### src/rtl/branch_redirect_fetch.sv
// ---------------------------------------------------------------------------
// branch_redirect_fetch
//
// PC sequencer for the fetch front end. Owns the PC, issues instruction
// memory requests over a req/ready handshake, redirects on taken branches
// from execute, holds a multi-cycle flush after each redirect and traps
// (sticky) on misaligned branch targets.
//
// Ports:
//   clk, rst        clock and synchronous active-high reset
//   br_valid        branch resolution present this cycle
//   br_taken        resolved outcome, qualified by br_valid
//   br_target       branch target, qualified by br_valid && br_taken
//   stall           back-pressure; blocks new requests only
//   imem_req        fetch request (transfer = imem_req && imem_ready)
//   imem_addr       fetch address, held while a request waits for ready
//   imem_ready      memory accepts the request
//   fetch_valid     registered one-cycle pulse per unsquashed transfer
//   fetch_pc        address of the transfer reported by fetch_valid
//   flush           squash younger front-end instructions
//   misalign_fault  sticky trap on a taken misaligned branch
//   redirect_count  taken aligned redirects, saturating at 16'hFFFF
// ---------------------------------------------------------------------------
module branch_redirect_fetch #(
    parameter int              XLEN         = 32,
    parameter logic [XLEN-1:0] RESET_PC     = '0,
    parameter int              FLUSH_CYCLES = 2
) (
    input  logic            clk,
    input  logic            rst,
    input  logic            br_valid,
    input  logic            br_taken,
    input  logic [XLEN-1:0] br_target,
    input  logic            stall,
    output logic            imem_req,
    output logic [XLEN-1:0] imem_addr,
    input  logic            imem_ready,
    output logic            fetch_valid,
    output logic [XLEN-1:0] fetch_pc,
    output logic            flush,
    output logic            misalign_fault,
    output logic [15:0]     redirect_count
);

    localparam int              CNT_W      = 4;
    localparam logic [CNT_W-1:0] FLUSH_LOAD = CNT_W'(FLUSH_CYCLES);

    typedef enum logic [1:0] {
        ST_RUN,
        ST_WAIT,
        ST_FLUSH,
        ST_FAULT
    } state_t;

    function automatic logic [15:0] sat_inc16(input logic [15:0] v);
        return (v == 16'hFFFF) ? v : v + 16'd1;
    endfunction

    state_t          state,         state_d;
    logic [XLEN-1:0] pc,            pc_d;
    logic [CNT_W-1:0] flush_cnt,    flush_cnt_d;
    logic            pend_redirect, pend_redirect_d;
    logic [XLEN-1:0] pend_target,   pend_target_d;
    logic            pend_fault,    pend_fault_d;
    logic            fault_q,       fault_d;
    logic [15:0]     count_q,       count_d;
    logic            vld_p1,        vld_d;
    logic [XLEN-1:0] fetch_pc_p1,   fetch_pc_d;

    logic br_ok;
    logic br_bad;
    logic xfer;

    assign br_ok  = br_valid && br_taken && (br_target[1:0] == 2'b00);
    assign br_bad = br_valid && br_taken && (br_target[1:0] != 2'b00);

    always_comb begin
        state_d         = state;
        pc_d            = pc;
        flush_cnt_d     = flush_cnt;
        pend_redirect_d = pend_redirect;
        pend_target_d   = pend_target;
        pend_fault_d    = pend_fault;
        fault_d         = fault_q;
        count_d         = count_q;
        vld_d           = 1'b0;
        fetch_pc_d      = fetch_pc_p1;
        imem_req        = 1'b0;
        imem_addr       = pc;
        xfer            = 1'b0;

        unique case (state)
            ST_RUN: begin
                imem_req = !stall;
                xfer     = imem_req && imem_ready;
                // A branch wins over a same-cycle transfer, which is squashed.
                if (br_bad) begin
                    fault_d = 1'b1;
                    state_d = ST_FAULT;
                end else if (br_ok) begin
                    pc_d        = br_target;
                    flush_cnt_d = FLUSH_LOAD;
                    count_d     = sat_inc16(count_q);
                    state_d     = ST_FLUSH;
                end else if (xfer) begin
                    pc_d       = pc + XLEN'(4);
                    vld_d      = 1'b1;
                    fetch_pc_d = pc;
                end else if (imem_req) begin
                    state_d = ST_WAIT;
                end
            end

            ST_WAIT: begin
                // Request must stay up until accepted, regardless of stall.
                imem_req = 1'b1;
                if (imem_ready) begin
                    pend_redirect_d = 1'b0;
                    pend_fault_d    = 1'b0;
                    if (pend_fault || br_bad) begin
                        fault_d = 1'b1;
                        state_d = ST_FAULT;
                    end else if (br_ok) begin
                        pc_d        = br_target;
                        flush_cnt_d = FLUSH_LOAD;
                        count_d     = sat_inc16(count_q);
                        state_d     = ST_FLUSH;
                    end else if (pend_redirect) begin
                        pc_d        = pend_target;
                        flush_cnt_d = FLUSH_LOAD;
                        state_d     = ST_FLUSH;
                    end else begin
                        pc_d       = pc + XLEN'(4);
                        vld_d      = 1'b1;
                        fetch_pc_d = pc;
                        state_d    = ST_RUN;
                    end
                end else if (br_bad) begin
                    // Fault is visible now; the outstanding transfer still
                    // has to complete before the sequencer parks.
                    fault_d      = 1'b1;
                    pend_fault_d = 1'b1;
                end else if (br_ok && !pend_fault) begin
                    pend_redirect_d = 1'b1;
                    pend_target_d   = br_target;
                    count_d         = sat_inc16(count_q);
                end
            end

            ST_FLUSH: begin
                if (br_bad) begin
                    fault_d = 1'b1;
                    state_d = ST_FAULT;
                end else if (br_ok) begin
                    pc_d        = br_target;
                    flush_cnt_d = FLUSH_LOAD;
                    count_d     = sat_inc16(count_q);
                end else if (flush_cnt == CNT_W'(1)) begin
                    state_d = ST_RUN;
                end else begin
                    flush_cnt_d = flush_cnt - CNT_W'(1);
                end
            end

            ST_FAULT: begin
                state_d = ST_FAULT;
            end

            default: begin
                state_d = ST_FAULT;
            end
        endcase

        if (rst) begin
            imem_req = 1'b0;
        end
    end

    // ---- stage boundary: sequencer state -> registered fetch report ----
    always_ff @(posedge clk) begin
        if (rst) begin
            state         <= ST_RUN;
            pc            <= RESET_PC;
            flush_cnt     <= '0;
            pend_redirect <= 1'b0;
            pend_fault    <= 1'b0;
            fault_q       <= 1'b0;
            count_q       <= '0;
            vld_p1        <= 1'b0;
            fetch_pc_p1   <= '0;
        end else begin
            state         <= state_d;
            pc            <= pc_d;
            flush_cnt     <= flush_cnt_d;
            pend_redirect <= pend_redirect_d;
            pend_fault    <= pend_fault_d;
            fault_q       <= fault_d;
            count_q       <= count_d;
            vld_p1        <= vld_d;
            fetch_pc_p1   <= fetch_pc_d;
        end
    end

    // Pending target is only read when pend_redirect is set, so it needs no reset.
    always_ff @(posedge clk) begin
        pend_target <= pend_target_d;
    end

    assign fetch_valid    = vld_p1;
    assign fetch_pc       = fetch_pc_p1;
    assign flush          = (state == ST_FLUSH);
    assign misalign_fault = fault_q;
    assign redirect_count = count_q;

endmodule
### config.mk
export PLATFORM = ihp-sg13g2
export DESIGN_NAME = branch_redirect_fetch
export DESIGN_NICKNAME = d
export VERILOG_FILES = /design/src/rtl/branch_redirect_fetch.sv
export SDC_FILE = /design/constraint.sdc
export NUM_CORES = 1
export LEC_CHECK = 0
export BUFFER_PORTS_ARGS = -buffer_cell sg13g2_buf_2
export CAP_MARGIN = 0
export CORE_MARGIN = 22
export CORE_UTILIZATION = 57
export DETAILED_ROUTE_END_ITERATION = 8
export GPL_ROUTABILITY_DRIVEN = 0
export GPL_TIMING_DRIVEN = 0
export PLACE_DENSITY = 0.91
export RECOVER_POWER = 100
export SKIP_CTS_REPAIR_TIMING = 1
export SYNTH_ARGS = -nofsm -noshare
export SYNTH_HDL_FRONTEND = slang
export SYNTH_SLANG_ARGS = --single-unit
### constraint.sdc
create_clock -name clk -period 1.59 [get_ports clk]
set_input_delay 0.0795 -clock clk [delete_from_list [all_inputs] [get_ports clk]]
set_output_delay 0.0795 -clock clk [all_outputs]
set_load 0.02 [all_outputs]
[After elaboration in Yosys (flattened, before gate mapping)]
Index checks and enable logic that the tools add are counted.
Operators by class
  multiplexer cells: 67
  reduce and logical (&&, ||, !) cells: 26
  bitwise gates (word level): 2
  equality and inequality tests: 28
  add/subtract/negate cells: 3
Operators by type and width (number)
  $mux 32: 16
  $mux 16: 7
  $pmux 32 s3: 1
  $pmux 32 s2: 1
  $mux 4: 9
  $add 32x3->32 const B: 1
  $pmux 16 s2: 1
  $mux 2: 11
  $ne 2x2->1 const B: 11
  $ne 3x3->1 const B: 7
  $add 16x1->16 const B: 1
  $eq 16x16->1 const B: 1
  $mux 1: 16
  $reduce_and 8->1: 2
  $pmux 4 s3: 1
  $reduce_and 5->1: 2
  $reduce_bool 2->1: 5
  $ne 4x4->1 const B: 2
  $pmux 2 s4: 1
  $reduce_and 7->1: 1
  $pmux 1 s2: 3
  $logic_and 1x1->1: 5
  $eq 2x2->1 const B: 2
  $eq 4x1->1 const B: 1
  14 further kinds: 18
Storage, ports and cells
  input bits: 38
  register bits after elaboration: 122
  logic and storage cells: 136
  output and inout port bits: 84

[Longest topological paths before layout]
Gate-level depths: netlist of run 1.
  depth in word-level cells: 7
  gate-level depth with buffers: 11
  depth with buffers taken out: 6

[Worst setup path after synthesis of run 1]
Ideal clock, no wire load.
  path kind: register to register
  start: register pc[3] (netlist: imem_addr[3])
  end: register pc[28] (netlist: imem_addr[28])
  stages on the path, launching flop included: 10
  period minus slack after synthesis: 1512 ps
  arrival: 1389 ps
  path slack: 78 ps
  path buffers: 3
  required time: 1467 ps
  setup time: 123 ps
  path through: dfrbpq_1 > buf_8 > and4_1 > buf_4 > nand4_1 > buf_4 > nor4_2 > nand3_1 > mux2_1 > a21oi_2
Between the ends
  longest elaborated chain between the ends: 6
  elaborated cells on any way between the ends: 9
  classes of those cells: add/sub: 1; mux: 8
RTL lines
  from (decl): RTL line 60  | logic [XLEN-1:0] pc, pc_d;
  from (signal assigned): RTL line 193  | pc <= pc_d;
  $add 32x3->32 (*): RTL line 106, 133
  $mux 32: RTL line 128  | end else if (pend_redirect) begin
  $mux 32: RTL line 123  | end else if (br_ok) begin
  $mux 32: RTL line 120  | if (pend_fault || br_bad) begin
  $mux 32: RTL line 117  | if (imem_ready) begin
  $pmux 32 s3 (*): RTL line 92  | unique case (state)
Every way passes the cells marked *; elsewhere a longest branch is shown, timed or not. The select of a mux whose other input is x is not followed.
A chain may end at the register's enable or synchronous reset.

[Worst setup path in the final report of run 1]
  start: register state[0]
  end: register pend_target[8]
Between the ends
  longest elaborated chain between the ends: 2
RTL lines
  from (decl): RTL line 59  | state_t state, state_d;
  from (signal assigned): RTL line 192  | state <= state_d;
  $eq 2x1->1: RTL line 92
  $reduce_and 4->1 (no line)
  to (signal assigned): RTL line 206  | pend_target <= pend_target_d;
  to (decl): RTL line 63  | logic [XLEN-1:0] pend_target, pend_target_d;
No other way between the ends.

==> impl_metrics.ini, run 1 <==
[clocking]
clk-insertion-delay-late_ns = 0.37
clk_path_buf_depth = 3
cts_buffers = 49
clock-root-buffer = buf_8
clock-sinks = 122
clk_pin_slew_worst_paths_ns = 0.03
h-tree-depth = 5
cts_tree = built

[route]
wl_per_cell_microns = 30.8
dr.pass1.iters = 4
routed_wl_microns = 33200
via_per_inst = 6.48
route.detailed.drc = 0
drt_iter0_drc = 683
dr_total_vias = 6989
ant_nets = 0

[synth]
avgSynthCellArea_sq_um = 16.8
synthesis.instances = 703
yosysSeqAreaShare_pct = 50.7
synth.distinct_cells = 33
yosys-top-cells-area = dfrbpq_1, nand2_1, a21oi_1
synthFlopType = dfrbpq_1
synth_seq_cells = 122
syn_area_sq_um = 11800
synth.top_cell.area_share_pct = 50.7
yosysTopAreaCell = dfrbpq_1
yosys_warnings = 1

[critical_path]
r2r-start = state[0]
worstPathArrival_ns = 1.85
worstSetupPathType = reg -> reg
r2r_cells = 8
cp_data_required_time_ns = 1.83
start_kind = flip-flop
r2r_setup_slack_ns = -0.02
r2r_end = pend_target[8]
cp-end-kind = flip-flop
critPathMaxFanout = 8

[pwr]
ir_drop_mv = 8.29
power_w = 0.00952
leakage_nw = 380
powerDensity_nw_per_um2 = 585

[timing]
whs_ns = 0.0210
drv_fanout = 1
finalSetupViolations = 14
skew_ns = 0.00788
post-route-min-period_ns = 1.61
fmax_mhz = 619
setup_ws_ns = -0.0247
tightest_slew_ns = 0.402
final.period_utilization_pct = 102
maxSlewHeadroom_pct = 84.0
slew_viol_final = 0
hold_violations = 0

[cells_and_area]
nets = 1112
finish.instance_area_sq_um = 16300
fill_cells = 713
area_growth_pct = 38.1
ff_latch_area_sq_um = 5980
final_cell_mix = buf_1, tiehi, dfrbpq_1, nand2_1, a21oi_1
multiInputGateArea_sq_um = 5070
diodes = 0
drive_gt1_share_pct = 15.6
final_util_pct = 81.1
final_common_cell = buf_1

[die]
dieArea_sq_um = 35300
taps = 0
die_w_microns = 188
die_height_microns = 188
ioPinCount = 122
start_util_pct = 58.7
rows = 37
core_area_sq_um = 20100

[global_routing]
overflow = 0
grt_max_degree = 17
grt_pass1_wl_microns = 44800
first_global_vias = 6363
gr-usage-all-layers_pct = 11.0
antenna_found_initial = 0

[hold_path]
min_from = br_target[0]
hold-path-cell-count = 3
hold_end = imem_addr[0]
holdCritPathClass = in -> reg

[placement]
postPlaceCellArea_sq_um = 14000
pre_cts_ws_ns = -0.329
portBuffers = 119
post-dp-hpwl_microns = 21900

[run_status]
status = finished with violations
violations = fanout limit, setup timing

[job]
max_cap_viol_count = 0
==> worst max-delay path: stages, from the launching register on <==
cell,delay [ns]
dfrbpq_2,0.23
buf_2,0.12
buf_2,0.14
nand2_1,0.11
nor3_1,0.19
and2_2,0.21
buf_2,0.12
buf_2,0.16
mux2_1,0.21
==> stage by stage <==
stage                     cells  setup TNS [ns]
after floorplan             824               0
after global placement      943        -0.00248
after detailed placement    983          -16.12
after CTS                  1038          -20.35
after global routing       1078           -1.90
final                      1078          -0.121
==> flip-flops by register name (all words and copies together), names as in the netlist <==
name and count:
fetch_pc 32, pend_redirect 1, misalign_fault 1, pend_fault 1
flush_cnt 4, imem_addr 32, pend_target 32, fetch_valid 1
state 2, redirect_count 16
==> cells in the mapped netlist, drive strengths merged (4+ instances only) <==
library cell  number
mux2              36
nand4             16
nor2              33
a21o              20
nor2b              8
and4               9
inv               20
xnor2              8
buf               66
and2              10
a221oi            14
nand3b             7
nand2            100
nand2b             8
a21oi             74
dfrbpq           122
nand3             22
a22oi             34
o21ai             48
nor4               4
or2                9
nor3              24
==> cell families after synthesis <==
| logic type | synth area share [%] |
|---|---|
| AOI/OAI and AO/OA | 16.4 |
| xor gates and xnor gates | 1.35 |
| and+or+nand+nor | 19.0 |
| DFF | 50.7 |
| muxes | 5.54 |
| other | 0.0616 |
| buffers and inverters | 6.87 |
==> cell type report <==
| type | instances | area share, % |
|---|---|---|
| sequential | 122 | 36.8 |
| multi-input combinational | 494 | 31.2 |
| timing repair buffer | 208 | 12.4 |
| clock buffer | 49 | 9.24 |
| tie | 122 | 5.44 |
| buffer | 57 | 4.10 |
| inverter | 20 | 0.669 |
| clock inverter | 6 | 0.201 |
==> where the power goes <==
part / internal, W / switching, W / total (W)
Clock: 0.00299 / 0.00125 / 0.00424
Combinational: 0.000337 / 0.000460 / 0.000797
Sequential: 0.00439 / 0.0000940 / 0.00449
==> how the worst max path moves through the flow <==
stage                       startpoint  slack [ns]  cells after the start                  to
after global routing          state[1]       -0.07                     10  redirect_count[14]
after detailed placement      state[1]       -0.33                     11       imem_addr[31]
final                         state[0]       -0.02                      8      pend_target[8]
after floorplan           imem_addr[3]        0.08                      9       imem_addr[28]
after CTS                     state[1]       -0.38                     12       imem_addr[12]
after global placement    imem_addr[3]      -0.002                      9       imem_addr[26]
==> layer usage <==
layer | routed length [microns] | track usage [%]
Metal2 | 15800 | 27.3
Metal4 | 3180 | 0.163
Metal5 | 116 | 0.0981
Metal3 | 14100 | 17.6
(Power assumes the default switching activity.)
==> run 2, diff against run 1 <==
--- a/config.mk
+++ b/config.mk
@@ -7,6 +7,7 @@
 export LEC_CHECK = 0
 export BUFFER_PORTS_ARGS = -buffer_cell sg13g2_buf_2
 export CAP_MARGIN = 0
+export CORE_ASPECT_RATIO = 0.6
 export CORE_MARGIN = 22
 export CORE_UTILIZATION = 57
 export DETAILED_ROUTE_END_ITERATION = 8
==> impl_metrics.ini, run 2 (synthesis gave the netlist of run 1 again) <==
[run_status]
status = finished with violations
violations = fanout limit, setup timing

[route]
ant_nets = 0
route.detailed.drc = 0
drt_iter0_drc = 760
wl_per_cell_microns = 32.5
dr_total_vias = 7100
routed_wl_microns = 35300
via_per_inst = 6.53
dr.pass1.iters = 5

[global_routing]
antenna_found_initial = 0
first_global_vias = 6451
grt_pass1_wl_microns = 46900
overflow = 0
grt_max_degree = 17
gr-usage-all-layers_pct = 11.8

[timing]
skew_ns = 0.00735
hold_violations = 0
maxSlewHeadroom_pct = 87.1
final.period_utilization_pct = 106
rsz0062_at_grt = yes
drv_fanout = 1
whs_ns = 0.0200
post-route-min-period_ns = 1.68
tightest_slew_ns = 0.324
fmax_mhz = 594
setup_ws_ns = -0.0942
finalSetupViolations = 6
slew_viol_final = 0

[clocking]
clk-insertion-delay-late_ns = 0.37
cts_tree = built
h-tree-depth = 5
clock-root-buffer = buf_8
clk_path_buf_depth = 3
cts_buffers = 49
clock-sinks = 122
clk_pin_slew_worst_paths_ns = 0.03

[critical_path]
critPathMaxFanout = 7
worstPathArrival_ns = 1.93
r2r_end = imem_addr[29]
worstSetupPathType = reg -> reg
r2r_cells = 10
start_kind = flip-flop
r2r_setup_slack_ns = -0.09
r2r-start = imem_addr[4]
cp-end-kind = flip-flop
cp_data_required_time_ns = 1.84

[hold_path]
min_from = rst
holdCritPathClass = in -> reg
hold_end = imem_addr[10]
hold-path-cell-count = 4

[die]
rows = 29
die_height_microns = 155
core_area_sq_um = 20300
taps = 0
dieArea_sq_um = 35700
die_w_microns = 230
start_util_pct = 58.0
ioPinCount = 122

[cells_and_area]
ff_latch_area_sq_um = 5980
final_util_pct = 81.0
final_common_cell = buf_1
area_growth_pct = 39.6
diodes = 0
nets = 1121
drive_gt1_share_pct = 16.1
final_cell_mix = buf_1, tiehi, dfrbpq_1, nand2_1, a21oi_1
fill_cells = 747
multiInputGateArea_sq_um = 5090

[placement]
post-dp-hpwl_microns = 23600
portBuffers = 119

[pwr]
powerDensity_nw_per_um2 = 579
leakage_nw = 382
ir_drop_mv = 11.4

[job]
max_cap_viol_count = 0
-- run 2: worst max-delay path: stages, from the launching register on --
cell and delay, ns:
dfrbpq_1 0.27, and4_1 0.22, buf_8 0.08, nand4_1 0.12, buf_4 0.13, nor4_2 0.18
buf_8 0.13, buf_1 0.09, nand4_1 0.14, a21oi_1 0.11, a21o_1 0.09
-- run 2: area by class of cell --
type                    count  share of cell area [%]
flip-flops and latches    122                    36.3
multi-input cells         494                    30.9
repair buffers            214                    13.0
clock buffers              49                    9.14
tie cells                 122                    5.38
plain buffers              60                    4.33
inverters                  20                   0.661
clock inverters             6                   0.198
-- run 2: worst max-delay path by stage --
stage	cells after the start	startpoint	slack [ns]	endpoint
2_1_floorplan	9	imem_addr[3]	0.08	imem_addr[28]
3_3_place_gp	9	state[0]	-0.05	imem_addr[18]
3_5_place_dp	11	state[1]	-0.40	imem_addr[18]
4_1_cts	10	state[1]	-0.41	flush_cnt[3]
5_1_grt	10	state[0]	-0.1	imem_addr[14]
6_report	10	imem_addr[4]	-0.09	imem_addr[29]
-- run 2: per-stage QoR --
step | instance area (sq um) | setup slack [ns] | TNS [ns] | total power, W | cells
CTS | 15600 | -0.410 | -22.47 | 0.00935 | 1038
global placement | 13700 | -0.0457 | -0.0510 | 0.00511 | 943
finish | 16500 | -0.0942 | -0.201 | 0.00952 | 1087
global route | 16500 | -0.0961 | -1.06 | 0.00973 | 1087
detailed placement | 14000 | -0.402 | -21.22 | 0.00518 | 983
floorplan | 12700 | 0.0780 | 0 | 0.00490 | 824
-- run 2: where the power goes --
part	total, W	internal, W	switching (W)
Clock	0.00422	0.00299	0.00123
Combinational	0.000825	0.000350	0.000475
Sequential	0.00448	0.00439	0.0000931
Total	0.00952	0.00773	0.00179
-- run 2: per-layer routing --
metal   global-route usage [%]  up-vias  wire length, microns
Metal5                   0.521        -                   929
Metal4                   0.226       74                  3300
Metal3                    20.3      564                 15600
Metal2                    26.6     3240                 15500
Metal1                       -     3222                     -
==> run 3, diff against run 2 <==
--- a/config.mk
+++ b/config.mk
@@ -10,6 +10,7 @@
 export CORE_ASPECT_RATIO = 0.6
 export CORE_MARGIN = 22
 export CORE_UTILIZATION = 57
+export CTS_BUF_LIST = sg13g2_buf_16
 export DETAILED_ROUTE_END_ITERATION = 8
 export GPL_ROUTABILITY_DRIVEN = 0
 export GPL_TIMING_DRIVEN = 0
==> impl_metrics.ini, run 3 (synthesis gave the netlist of run 1 again) <==
[pwr]
ir_drop_mv = 15.1
leakage_nw = 376
powerDensity_nw_per_um2 = 663

[critical_path]
crit_path_frequent_cell = buf_4
start_kind = flip-flop
cp_data_required_time_ns = 1.70
cp_slowest_cell = nand4_1
worstPathArrival_ns = 1.89
cp-end-kind = flip-flop
startpoint = imem_addr[9]
cp_slowest_stage_delay_ns = 0.20
path_delay_family = simple AND/OR/NAND/NOR gates
cp_cell_sequence = buf_2 -> buf_4 -> nand3_1 -> buf_4 -> nor2_1 -> nand4_1 -> buf_4 -> nor3_1 -> a221oi_1 -> o21ai_1
r2r-start = imem_addr[9]
r2r_cells = 10
critPathMaxFanout = 8
worstSetupPathType = reg -> reg
critPathBufInv = 4
path_depth = 10

[cells_and_area]
final_common_cell = tiehi
drive_gt1_share_pct = 19.6
nets = 1115
fin_cells = 1081
final_cell_mix = tiehi, dfrbpq_1, buf_1, nand2_1, buf_2
area_growth_pct = 45.9
fill_cells = 617
diodes = 0

[timing]
fin_tns_setup_ns = -1.27
tightest_slew_ns = 0.384
drv_fanout = 1
whs_ns = 0.0126
final.period_utilization_pct = 112
maxSlewHeadroom_pct = 84.7
skew_ns = 0.00583
finalSetupViolations = 28
post-route-min-period_ns = 1.78
setup_ws_ns = -0.188
rsz0062_at_grt = yes
hold_violations = 0
slew_viol_final = 0
fmax_mhz = 563

[global_routing]
overflow = 0
antenna_found_initial = 0
grt_max_degree = 17
first_global_vias = 6681
grt_pass1_wl_microns = 50100
gr-usage-all-layers_pct = 12.6

[die]
die_w_microns = 230
rows = 29
core_area_sq_um = 20300
taps = 0
ioPinCount = 122
start_util_pct = 58.0
die_height_microns = 155
dieArea_sq_um = 35700

[clocking]
clk_pin_slew_worst_paths_ns = 0.02
clk-insertion-delay-late_ns = 0.29
clock-root-buffer = buf_16
cts_tree = built
clk_path_buf_depth = 3
clock-sinks = 122
cts_buffers = 49
h-tree-depth = 5

[route]
drt_iter0_drc = 1204
dr_total_vias = 7804
via_per_inst = 7.22
wl_per_cell_microns = 38.9
ant_nets = 0
route.detailed.drc = 0
dr.pass1.iters = 5
dr_wl_metal4_microns = 6080
wl_metal2_microns = 17400
wl_metal3_microns = 17700
routed_wl_microns = 42100

[placement]
post-dp-hpwl_microns = 23600
place_inst = 983
portBuffers = 119
pre_cts_ws_ns = -0.402

[hold_path]
holdCritPathClass = in -> reg
min_from = br_target[3]
hold-path-cell-count = 2

[run_status]
violations = fanout limit, setup timing
status = finished with violations

[job]
max_cap_viol_count = 0
[run 3: cell count changes in the layout (fill, tap and decap cells not counted), sizes merged]
cell         before  now
buf             292  293
dlygate4sd3      31   24
[run 3: per-layer routing]
layer   GRT usage [%]  part of all wire (%)
Metal5          0.197                   2.2
Metal4           1.00                    14
Metal3           21.4                    42
Metal2           28.6                    41
[run 3: final timing paths]
kind / end / slack, ns
worst max-delay path: imem_addr[21] / -0.19
worst min-delay path: pend_target[3] / 0.01
worst max register to register: imem_addr[21] / -0.19
worst min register to register: pend_target[1] / 0.28
[run 3: layout make-up]
cell class / instances / area [sq um] / area share (%)
Tie cell: 122 / 885 / 5.15
Timing Repair Buffer: 210 / 2150 / 12.5
Multi-Input combinational cell: 494 / 5100 / 29.7
Inverter: 20 / 109 / 0.633
Clock inverter: 6 / 32.7 / 0.190
Buffer: 58 / 709 / 4.12
Sequential cell: 122 / 5990 / 34.8
Clock buffer: 49 / 2220 / 12.9
[run 3: stage by stage]
step	total power, W	cell area [sq um]	utilization, %
2_1_floorplan	0.00490	12700	-
3_3_place_gp	0.00511	13700	67.7
3_5_place_dp	0.00518	14000	69.1
4_1_cts	0.0111	16300	80.2
5_1_grt	0.0116	17200	84.7
6_report	0.0114	17200	84.7
[run 3: power breakdown]
| group | switching [W] | internal (W) |
|---|---|---|
| registers | 0.000104 | 0.00440 |
| clock network | 0.00156 | 0.00447 |
| logic | 0.000521 | 0.000360 |
| total | 0.00218 | 0.00922 |
[run 3: worst register-to-register path, stage by stage, from the launching register on]
cell and delay, ns:
dfrbpq_1 0.19, buf_2 0.09, buf_4 0.11, nand3_1 0.12, buf_4 0.13, nor2_1 0.19, nand4_1 0.20, buf_4 0.15
nor3_1 0.15, a221oi_1 0.07, o21ai_1 0.19
